==> src/rtl/mem_write_arbiter.sv <==
// Two-requester write arbiter for a shared 32-bit memory port.
// Round-robin arbitration with lock, plus a registered write stage, misalign flag and write counter.
module mem_write_arbiter #(
  parameter int DEPTH = 8
) (
  input  logic             clk,
  input  logic             rst,
  input  logic             req0_valid_i,
  input  logic [DEPTH-1:0] req0_addr_i,
  input  logic [31:0]      req0_data_i,
  input  logic             req0_lock_i,
  input  logic             req1_valid_i,
  input  logic [DEPTH-1:0] req1_addr_i,
  input  logic [31:0]      req1_data_i,
  input  logic             req1_lock_i,
  output logic             req0_ready_o,
  output logic             req1_ready_o,
  output logic             write_o,
  output logic [DEPTH-1:0] wr_addr_o,
  output logic [31:0]      wr_data_o,
  output logic             misalign_o,
  output logic [15:0]      wr_count_o
);

  typedef enum logic [1:0] {IDLE, LOCK0, LOCK1} state_t;

  state_t           state;
  logic             last_grant;
  logic             xfer0;
  logic             xfer1;
  logic [DEPTH-1:0] sel_addr;
  logic [31:0]      sel_data;
  logic             sel_lock;

  // Readies depend only on state and valids; last_grant = 1 means req1 won last, so req0 wins a tie.
  always_comb begin
    req0_ready_o = 1'b0;
    req1_ready_o = 1'b0;
    if (!rst) begin
      case (state)
        IDLE: begin
          req0_ready_o = req0_valid_i && (!req1_valid_i || last_grant);
          req1_ready_o = req1_valid_i && (!req0_valid_i || !last_grant);
        end
        LOCK0:   req0_ready_o = req0_valid_i;
        LOCK1:   req1_ready_o = req1_valid_i;
        default: begin
          req0_ready_o = 1'b0;
          req1_ready_o = 1'b0;
        end
      endcase
    end
  end

  always_comb begin
    xfer0    = req0_valid_i && req0_ready_o;
    xfer1    = req1_valid_i && req1_ready_o;
    sel_addr = xfer1 ? req1_addr_i : req0_addr_i;
    sel_data = xfer1 ? req1_data_i : req0_data_i;
    sel_lock = xfer1 ? req1_lock_i : req0_lock_i;
  end

  // The counter lags write_o by one cycle so it counts beats actually presented to the memory.
  always_ff @(posedge clk) begin
    if (rst) begin
      state      <= IDLE;
      last_grant <= 1'b1;
      write_o    <= 1'b0;
      wr_addr_o  <= '0;
      wr_data_o  <= '0;
      misalign_o <= 1'b0;
      wr_count_o <= '0;
    end else begin
      write_o    <= xfer0 || xfer1;
      wr_count_o <= wr_count_o + {15'd0, write_o};
      if (xfer0 || xfer1) begin
        wr_addr_o  <= sel_addr;
        wr_data_o  <= sel_data;
        last_grant <= xfer1;
        if (sel_addr[1:0] != 2'b00)
          misalign_o <= 1'b1;
        if (sel_lock)
          state <= xfer1 ? LOCK1 : LOCK0;
        else
          state <= IDLE;
      end
    end
  end

endmodule

==> config.mk <==
export PLATFORM = ihp-sg13g2
export DESIGN_NAME = mem_write_arbiter
export DESIGN_NICKNAME = d
export VERILOG_FILES = /design/src/rtl/mem_write_arbiter.sv
export SDC_FILE = /design/constraint.sdc
export NUM_CORES = 1
export LEC_CHECK = 0
export BUFFER_PORTS_ARGS = -buffer_cell sg13g2_buf_2
export CAP_MARGIN = 20
export CORE_MARGIN = 25
export CORE_UTILIZATION = 35
export CTS_CLUSTER_DIAMETER = 150
export CTS_CLUSTER_SIZE = 7
export DETAILED_ROUTE_END_ITERATION = 7
export PLACE_DENSITY = 0.68
export SLEW_MARGIN = 20
export SYNTH_ARGS = -nofsm -noshare
export SYNTH_HDL_FRONTEND = slang
export SYNTH_SLANG_ARGS = --single-unit
==> constraint.sdc <==
create_clock -name clk -period 2.85 [get_ports clk]
set_clock_uncertainty 0.1 [all_clocks]
set_input_delay 0.7125 -clock clk [delete_from_list [all_inputs] [get_ports clk]]
set_output_delay 0.7125 -clock clk [all_outputs]
set_load 0.03 [all_outputs]
==> results.yml, run 1 <==
timing:
  drv_fanout: 1
  maxSlewHeadroom: 0.908
  rsz0062_at_grt: "no"
  hold_ws_ps: 209
  drv_slew: 0
  fin_ws_ps: 685
  fin_crit_sh: 0.760
  setup_viol_count_final: 0
  worstMarginPinSlew_ps: 230
  period_needed_ps: 2170
  fin_setup_tns_ps: 0
  max_clock_freq_ghz: 0.462
  hold_viol_final: 0
worst_setup_path:
  critPathMaxStageDelay_ps: 230
  start_kind: "input port"
  critical_path_class: "in2out"
  cp.buffers_inverters: 2
  cp_slowest_cell: "a21o_1"
  cp_max_fo: 6
  required_ps: 2040
  r2r-start: "state[0]"
  endpoint_kind: "primary output"
  r2r_cells: 8
  crit_top_cell: "buf_2"
  critical_path.cell_chain: "buf_2, nor2b_2, a21o_1, nor2_1, buf_2"
  cp_top_family: "compound AO/OA/AOI/OAI gates"
  crit-reg2reg-capture: "wr_data_o[18]"
  r2r_slack_ps: 1170
  cp.arrival_ps: 1350
  path_depth: 5
drt:
  wl_metal4_um: 101
  num_vias: 3203
  drtIter0Drc: 252
  wl_mm: 15.6
  drc: 0
  wl_per_cell_um: 25.3
  wl_metal2_mm: 8.50
  wl_metal3_mm: 7.02
  ant_nets: 0
  firstDrtPassIters: 4
  post_drt_via_cell_ratio: 5.18
floorplanning:
  ios: 146
  start_util: 0.360
  die_w_um: 185
  die_area_mm2: 0.0343
  tapCellCount: 0
  die_y_um: 185
  num_rows: 35
  coreArea_mm2: 0.0178
worst_hold_path:
  holdPathStages: 2
  hold_end: "wr_data_o[31]"
  hp-class: "reg2reg"
  min_from: "wr_data_o[31]"
clocking:
  postCtsSetupBuffers: 0
  cts_tree: "built"
  cts-root-buf: "buf_4"
  clk_path_buf_depth: 2
  numCtsBuffers: 17
  clock_latency_ps: 330
  cts_hold_buf: 0
  clkSinkCount: 61
  h-tree-depth: 4
  cts_resized: 0
  cts.clk_slew.worst_paths_ps: 30
cells_and_area:
  multi_input_area_mm2: 0.00260
  synthToLayoutAreaGrowth_pct: 30.8
  fillers: 1094
  drive_above_1_share: 0.320
  layoutNonFillerInstCount: 618
  final_nets: 703
  seq_area_mm2: 0.00299
  diodes: 0
global_route:
  grtUsageTotal: 0.0630
  antenna_found_initial: 0
  grt_pass1_wl_mm: 23.6
  grt_max_degree: 17
  grt_overflow: 0
  grt_pass1_vias: 3455
yosys:
  synthTopCellsByArea: "dfrbpq_1, a221oi_1, a21oi_2, o21ai_1, nor2b_1"
  synth_warnings: 1
  synth-seq-area-share: 0.466
  synth-main-ff-cell: "dfrbpq_1"
  synth_area_leader_cell: "dfrbpq_1"
  syn_avg_cell_area_um2: 17.0
  synth_area_mm2: 0.00641
  ys_seq_elements: 61
  netlist.area_leader.share: 0.466
  syn_inst: 378
  ys_types: 29
place:
  dp_hpwl_mm: 13.3
  place_ws_ps: 538
  portBuffers: 145
  routabilityCongestion: 0.582
  place_inst: 598
job:
  cap_violations: 0
run_status:
  violations: "max-fanout violations"
  status: "finished, violations left"
power:
  leakage_nw: 630
  peakVddDrop_mv: 3.27
  powerDensity_mw_per_mm2: 263
-- power by group --
| part | internal [W] | total, W | switching [W] |
|---|---|---|---|
| combinational | 0.000113 | 0.000287 | 0.000174 |
| clock | 0.000425 | 0.000673 | 0.000247 |
| sequential | 0.00122 | 0.00125 | 0.0000225 |
| total | 0.00176 | 0.00221 | 0.000444 |
-- area by class of cell --
class,count,area share
Clock inverter,3,0.00195
Timing Repair Buffer,197,0.203
Sequential cell,61,0.356
Clock buffer,17,0.0467
Multi-Input combinational cell,234,0.310
Tie cell,61,0.0528
Inverter,45,0.0292
-- how the worst max path moves through the flow --
stage,slack [ps],end,startpoint
floorplan,730,req0_ready_o,rst
global placement,610,wr_data_o[18],req1_valid_i
detailed placement,540,wr_data_o[18],req1_valid_i
CTS,660,req0_ready_o,req1_valid_i
global route,600,req0_ready_o,req1_valid_i
finish,680,req0_ready_o,req1_valid_i
-- cells in the mapped netlist (3+ instances only) --
cell type   n
xnor2_1    11
a21oi_2    31
dfrbpq_1   61
buf_4       5
nor3_1      3
buf_16      4
nor2_1     19
buf_1      16
a221oi_1   41
nand2_1     6
xor2_1      5
nand4_1     5
o21ai_1    43
nand3_1     4
a21oi_1    13
buf_8       6
nor4_1      5
buf_2       6
inv_1      45
nor2b_1    40
-- placed cells by master, fill, tap and decap left out, drive strengths merged --
cell type  instances
a21o               1
a21oi             44
a221oi            41
a22oi              1
and3               1
and4               1
buf              214
dfrbpq            61
inv               48
nand2              6
nand2b             2
nand3              4
nand3b             1
nand4              5
nor2              19
nor2b             41
nor3               3
nor4               5
o21ai             43
tiehi             61
xnor2             11
xor2               5
-- worst min-delay path, stage by stage, from the launching register on --
cell,delay [ps]
dfrbpq_1,180
o21ai_1,40
a221oi_1,60
-- metal layers --
layer	track usage	vias up	share of wire
Metal5	0	-	0.00013
Metal2	0.158	1395	0.54
Metal1	-	1786	-
Metal3	0.100	20	0.45
Metal4	0	2	0.0065
-- flip-flops by register name (all words and copies together) (netlist names) --
register	count
state	2
misalign_o	1
last_grant	1
wr_count_o	16
write_o	1
wr_addr_o	8
wr_data_o	32
-- kinds of logic after synthesis --
kind of cell           after synthesis  share of synthesized area
other                                1                    0.00113
AND/OR/NAND/NOR                     88                      0.124
AO/OA/AOI/OAI                      130                      0.246
buffers and inverters               82                      0.127
XOR/XNOR                            16                     0.0362
flip-flops                          61                      0.466
-- metrics by stage --
step	util	total power (W)	area [µm²]
global route	0.472	0.00230	8380
CTS	0.472	0.00223	8380
floorplan	-	0.00145	6840
finish	0.472	0.00221	8380
detailed placement	0.449	0.00155	7980
global placement	0.449	0.00154	7980
Note: power is estimated with default switching activity, not from simulation.
==> run 2: changes to the inputs <==
- ABC_AREA: unset -> 1
- PLACE_DENSITY: 0.68 -> 0.73
- clock period: 2.85 -> 1.8 ns (I/O delays scaled with it)
==> results.yml, run 2 <==
run_status:
  status: "finished, violations left"
  violations: "max-fanout violations"
clocking:
  numCtsBuffers: 17
  cts.clk_slew.worst_paths_ps: 30
  clk_path_buf_depth: 2
  cts_resized: 0
  clkSinkCount: 61
  cts_hold_buf: 0
  h-tree-depth: 4
  cts-root-buf: "buf_4"
  clock_latency_ps: 330
  cts_tree: "built"
floorplanning:
  die_area_mm2: 0.0305
  num_rows: 32
  start_util: 0.363
  ios: 146
  die_y_um: 175
  tapCellCount: 0
  coreArea_mm2: 0.0150
  die_w_um: 175
drt:
  wl_mm: 14.3
  firstDrtPassIters: 4
  ant_nets: 0
  post_drt_via_cell_ratio: 5.02
  drtIter0Drc: 129
  num_vias: 2889
  wl_per_cell_um: 24.8
  drc: 0
yosys:
  synth_warnings: 1
  synthTopCellsByArea: "dfrbpq_1, a21o_1, nor2_1, a22oi_1, nand2b_1"
  ys_types: 20
  synth_common_cells: "dfrbpq_1, nor2_1, a21o_1"
  syn_inst: 330
  synth_area_mm2: 0.00544
  syn_avg_cell_area_um2: 16.5
  yosysMostFrequentCell: "dfrbpq_1"
  synth-seq-area-share: 0.549
  synth-main-ff-cell: "dfrbpq_1"
  netlist.area_leader.share: 0.549
  ys_seq_elements: 61
  synth_area_leader_cell: "dfrbpq_1"
worst_setup_path:
  critical_path_class: "reg2reg"
  required_ps: 1910
  cp_max_fo: 5
  endpoint_kind: "flop"
  cp.arrival_ps: 1740
  start_kind: "flop"
timing:
  setup_viol_count_final: 0
  hold_viol_final: 0
  maxSlewHeadroom: 0.862
  worstMarginPinSlew_ps: 347
  hold_ws_ps: 209
  max_clock_freq_ghz: 0.614
  fin_crit_sh: 0.906
  drv_slew: 0
  period_needed_ps: 1630
  drv_fanout: 1
power:
  seq_power_share: 0.566
  powerDensity_mw_per_mm2: 446
  power_w: 0.00348
  pwr-share-clk: 0.305
  leakage_nw: 489
  p_comb_frac: 0.129
  p_int_w: 0.00281
  peakVddDrop_mv: 8.50
  sw_frac_of_total: 0.193
  switchingPower_w: 0.000670
cells_and_area:
  utilization: 0.521
  layoutNonFillerInstCount: 576
  final_cell_mix: "buf_2, dfrbpq_1, tiehi"
  drive_above_1_share: 0.314
  reg_top3: "wr_data_o x32, wr_count_o x16, wr_addr_o x8"
  layout_commonest_cell: "buf_2"
  fin_area_mm2: 0.00781
  synthToLayoutAreaGrowth_pct: 43.5
  regMostFlops: "wr_data_o"
  final_nets: 661
  largest_reg_flops: 32
  diodes: 0
global_route:
  grtUsageTotal: 0.0636
  antenna_found_initial: 0
  grt_max_degree: 17
  grt_overflow: 0
  grt_pass1_wl_mm: 21.3
  grt_pass1_vias: 3008
job:
  cap_violations: 0
worst_hold_path:
  hp-class: "reg2reg"
place:
  place_inst: 554
  dpl-instance-area_mm2: 0.00738
  portBuffers: 145
  dp_hpwl_mm: 12.1
  routabilityCongestion: 0.600
[run 2: through the flow]
step | TNS [ps] | worst slack [ps]
floorplan | 0 | 157
global placement | 0 | 85.5
detailed placement | 0 | 56.0
CTS | 0 | 85.5
global route | -3.04 | -3.04
finish | 0 | 170
[run 2: path summary, 6_finish.rpt]
| check | startpoint | to | cells past startpoint | slack, ps |
|---|---|---|---|---|
| worst min register to register | wr_addr_o[0] | wr_addr_o[0] | 2 | 210 |
| worst min-delay path | wr_addr_o[0] | wr_addr_o[0] | 2 | 210 |
| worst max-delay path | wr_count_o[0] | wr_count_o[15] | 10 | 170 |
| worst max register to register | wr_count_o[0] | wr_count_o[15] | 10 | 170 |
[run 2: cell families (layout without fill, tap and decap cells)]
logic type	Yosys count	after routing	synth area share
flops	61	61	0.549
simple gates	140	140	0.216
other cells	1	61	0.00133
buf+inv	42	228	0.0500
compound gates	86	86	0.183
[run 2: final cells by class]
type / count / area [µm²]
timing repair buffer: 190 / 1700
fill: 890 / 7170
sequential: 61 / 2990
clock inverter: 3 / 16.3
tie: 61 / 443
inverter: 18 / 98.0
clock buffer: 17 / 392
multi-input combinational: 226 / 2170
[run 2: worst max-delay path, cell delays in order (launching register included)]
cell and delay (ps):
dfrbpq_1 200, nand2_2 80, nor3_2 120, nand4_1 120, buf_2 110, nor3_2 80, nand4_1 190, nor3_2 180
nand3_1 160, nand2b_2 50, nor2b_2 100
[run 2: power by group through the flow]
stage                     registers (W)  logic (W)  clock network (W)
after floorplan                 0.00206   0.000179                  0
after global placement          0.00199   0.000442                  0
final                           0.00197   0.000449            0.00106
after global routing            0.00198   0.000495            0.00115
after detailed placement        0.00199   0.000450                  0
after CTS                       0.00197   0.000451            0.00109
[run 2: what timing repair did]
action,4_1_cts,5_1_grt
endpoints found under the setup margin,0,2
endpoints found under the hold margin,0,0
setup buffers,0,2
[run 2: per-layer routing]
metal / up-vias / wire length, µm / GRT usage / share of wire
Metal5: - / 0 / 0 / 0
Metal4: 0 / 179 / 0 / 0.013
Metal3: 34 / 6100 / 0.0959 / 0.43
Metal2: 1259 / 7990 / 0.166 / 0.56
Metal1: 1596 / - / - / -
==> run 3: changes to the inputs <==
- PLACE_DENSITY: 0.73 -> unset
==> results.yml, run 3 (synthesized netlist as in run 2, its figures left out) <==
run_status:
  status: "finished, violations left"
  violations: "max-fanout violations"
global_route:
  grt_overflow: 0
  grt_pass1_vias: 3047
  grtUsageTotal: 0.0622
  grt_pass1_wl_mm: 21.0
  grt_max_degree: 17
  antenna_found_initial: 0
timing:
  maxSlewHeadroom: 0.919
  period_needed_ps: 1640
  drv_fanout: 1
  worstMarginPinSlew_ps: 202
  setup_viol_count_final: 0
  hold_viol_final: 0
  drv_slew: 0
  fin_crit_sh: 0.909
  max_clock_freq_ghz: 0.611
  rsz0062_at_grt: "no"
  fin_setup_tns_ps: 0
drt:
  drc: 0
  wl_metal3_mm: 6.16
  firstDrtPassIters: 4
  wl_per_cell_um: 24.6
  wl_metal4_um: 185
  num_vias: 2897
  drtIter0Drc: 105
  ant_nets: 0
  post_drt_via_cell_ratio: 5.04
  wl_metal2_mm: 7.78
  wl_mm: 14.1
clocking:
  clk_path_buf_depth: 2
  numCtsBuffers: 17
  clkSinkCount: 61
  cts_hold_buf: 0
  cts_resized: 0
  cts.clk_slew.worst_paths_ps: 30
  h-tree-depth: 4
  clock_latency_ps: 320
  cts_tree: "built"
  cts-root-buf: "buf_4"
worst_setup_path:
  critical_path_class: "in2out"
  cp_max_fo: 8
  cp.arrival_ps: 1090
  cp_slowest_cell: "buf_2"
  start_kind: "input port"
  critical_path.cell_chain: "buf_2, nor2b_1, inv_1, nor3_1, buf_2, buf_2"
  crit_start: "req0_valid_i"
  cp.buffers_inverters: 4
  required_ps: 1250
  crit_top_cell: "buf_2"
  r2r-start: "write_o"
  critPathMaxStageDelay_ps: 160
  cp_top_family: "buffers and inverters"
  endpoint_kind: "primary output"
floorplanning:
  start_util: 0.363
  tapCellCount: 0
  die_w_um: 175
  die_area_mm2: 0.0305
  ios: 146
  num_rows: 32
  die_y_um: 175
  coreArea_mm2: 0.0150
power:
  pwr-share-clk: 0.300
  switchingPower_w: 0.000647
  peakVddDrop_mv: 16.0
  seq_power_share: 0.570
  powerDensity_mw_per_mm2: 443
  p_int_w: 0.00281
  p_comb_frac: 0.130
  sw_frac_of_total: 0.187
  leakage_nw: 483
cells_and_area:
  layout_commonest_cell: "buf_2"
  fillers: 925
  diodes: 0
  drive_above_1_share: 0.315
  seq_area_mm2: 0.00299
  synthToLayoutAreaGrowth_pct: 43.3
  utilization: 0.521
  final_nets: 660
  multi_input_area_mm2: 0.00217
  regMostFlops: "wr_data_o"
  final_cell_mix: "buf_2, dfrbpq_1, tiehi"
  largest_reg_flops: 32
  reg_top3: "wr_data_o x32, wr_count_o x16, wr_addr_o x8"
job:
  cap_violations: 0
worst_hold_path:
  min_from: "wr_addr_o[1]"
  hp-class: "reg2reg"
place:
  portBuffers: 145
  routabilityCongestion: 0.580
  dp_hpwl_mm: 12.0
==> run 3: cell count changes in the layout (fill, tap and decap cells not counted), sizes merged <==
| cell | change |
|---|---|
| buf | -1 |
==> run 3: worst paths after layout <==
path / endpoint / slack [ps] / depth (start not counted)
setup / recovery: req0_ready_o / 160 / 6
hold / removal: wr_addr_o[1] / 210 / 2
setup reg to reg: wr_count_o[15] / 210 / 10
hold reg to reg: wr_addr_o[1] / 210 / 2
==> run 3: area by class of cell <==
| class | instances | share of cell area |
|---|---|---|
| clock inverters | 3 | 0.00209 |
| tie cells | 61 | 0.0568 |
| flip-flops and latches | 61 | 0.383 |
| multi-input cells | 226 | 0.279 |
| inverters | 18 | 0.0126 |
| repair buffers | 189 | 0.216 |
| clock buffers | 17 | 0.0503 |
==> run 3: repair_timing <==
action                                  in CTS  in global routing
setup buffers                                0                  2
endpoints found under the setup margin       0                  1
endpoints found under the hold margin        0                  0
==> run 3: power by group through the flow <==
stage	logic, W	registers (W)	clock network, W
detailed placement	0.000450	0.00199	0
finish	0.000449	0.00197	0.00104
floorplan	0.000179	0.00206	0
CTS	0.000452	0.00197	0.00107
global placement	0.000447	0.00199	0
global route	0.000493	0.00198	0.00113
==> run 3: layer usage <==
layer | global-route usage | up-vias | part of all wire
Metal1 | - | 1597 | -
Metal2 | 0.157 | 1279 | 0.55
Metal3 | 0.0983 | 21 | 0.44
Metal4 | 0 | 0 | 0.013
Metal5 | 0 | - | 0
==> run 3: tightest hold or removal path: cells and delay by family, from the launching register on <==
kind             cells  cell delay, ps
AND/OR/NAND/NOR      1              40
flip-flops           1             180
AO/OA/AOI/OAI        1              50
==> run 3: metrics by stage <==
| step | cells | setup slack [ps] | area [µm²] | total power [W] | hold slack [ps] |
|---|---|---|---|---|---|
| floorplan | 390 | 157 | 5880 | 0.00224 | 190 |
| global placement | 553 | 156 | 7370 | 0.00243 | 196 |
| detailed placement | 553 | 111 | 7370 | 0.00244 | 198 |
| CTS | 573 | 149 | 7780 | 0.00350 | 203 |
| global route | 575 | 31.7 | 7800 | 0.00360 | 188 |
| finish | 575 | 164 | 7800 | 0.00346 | 207 |
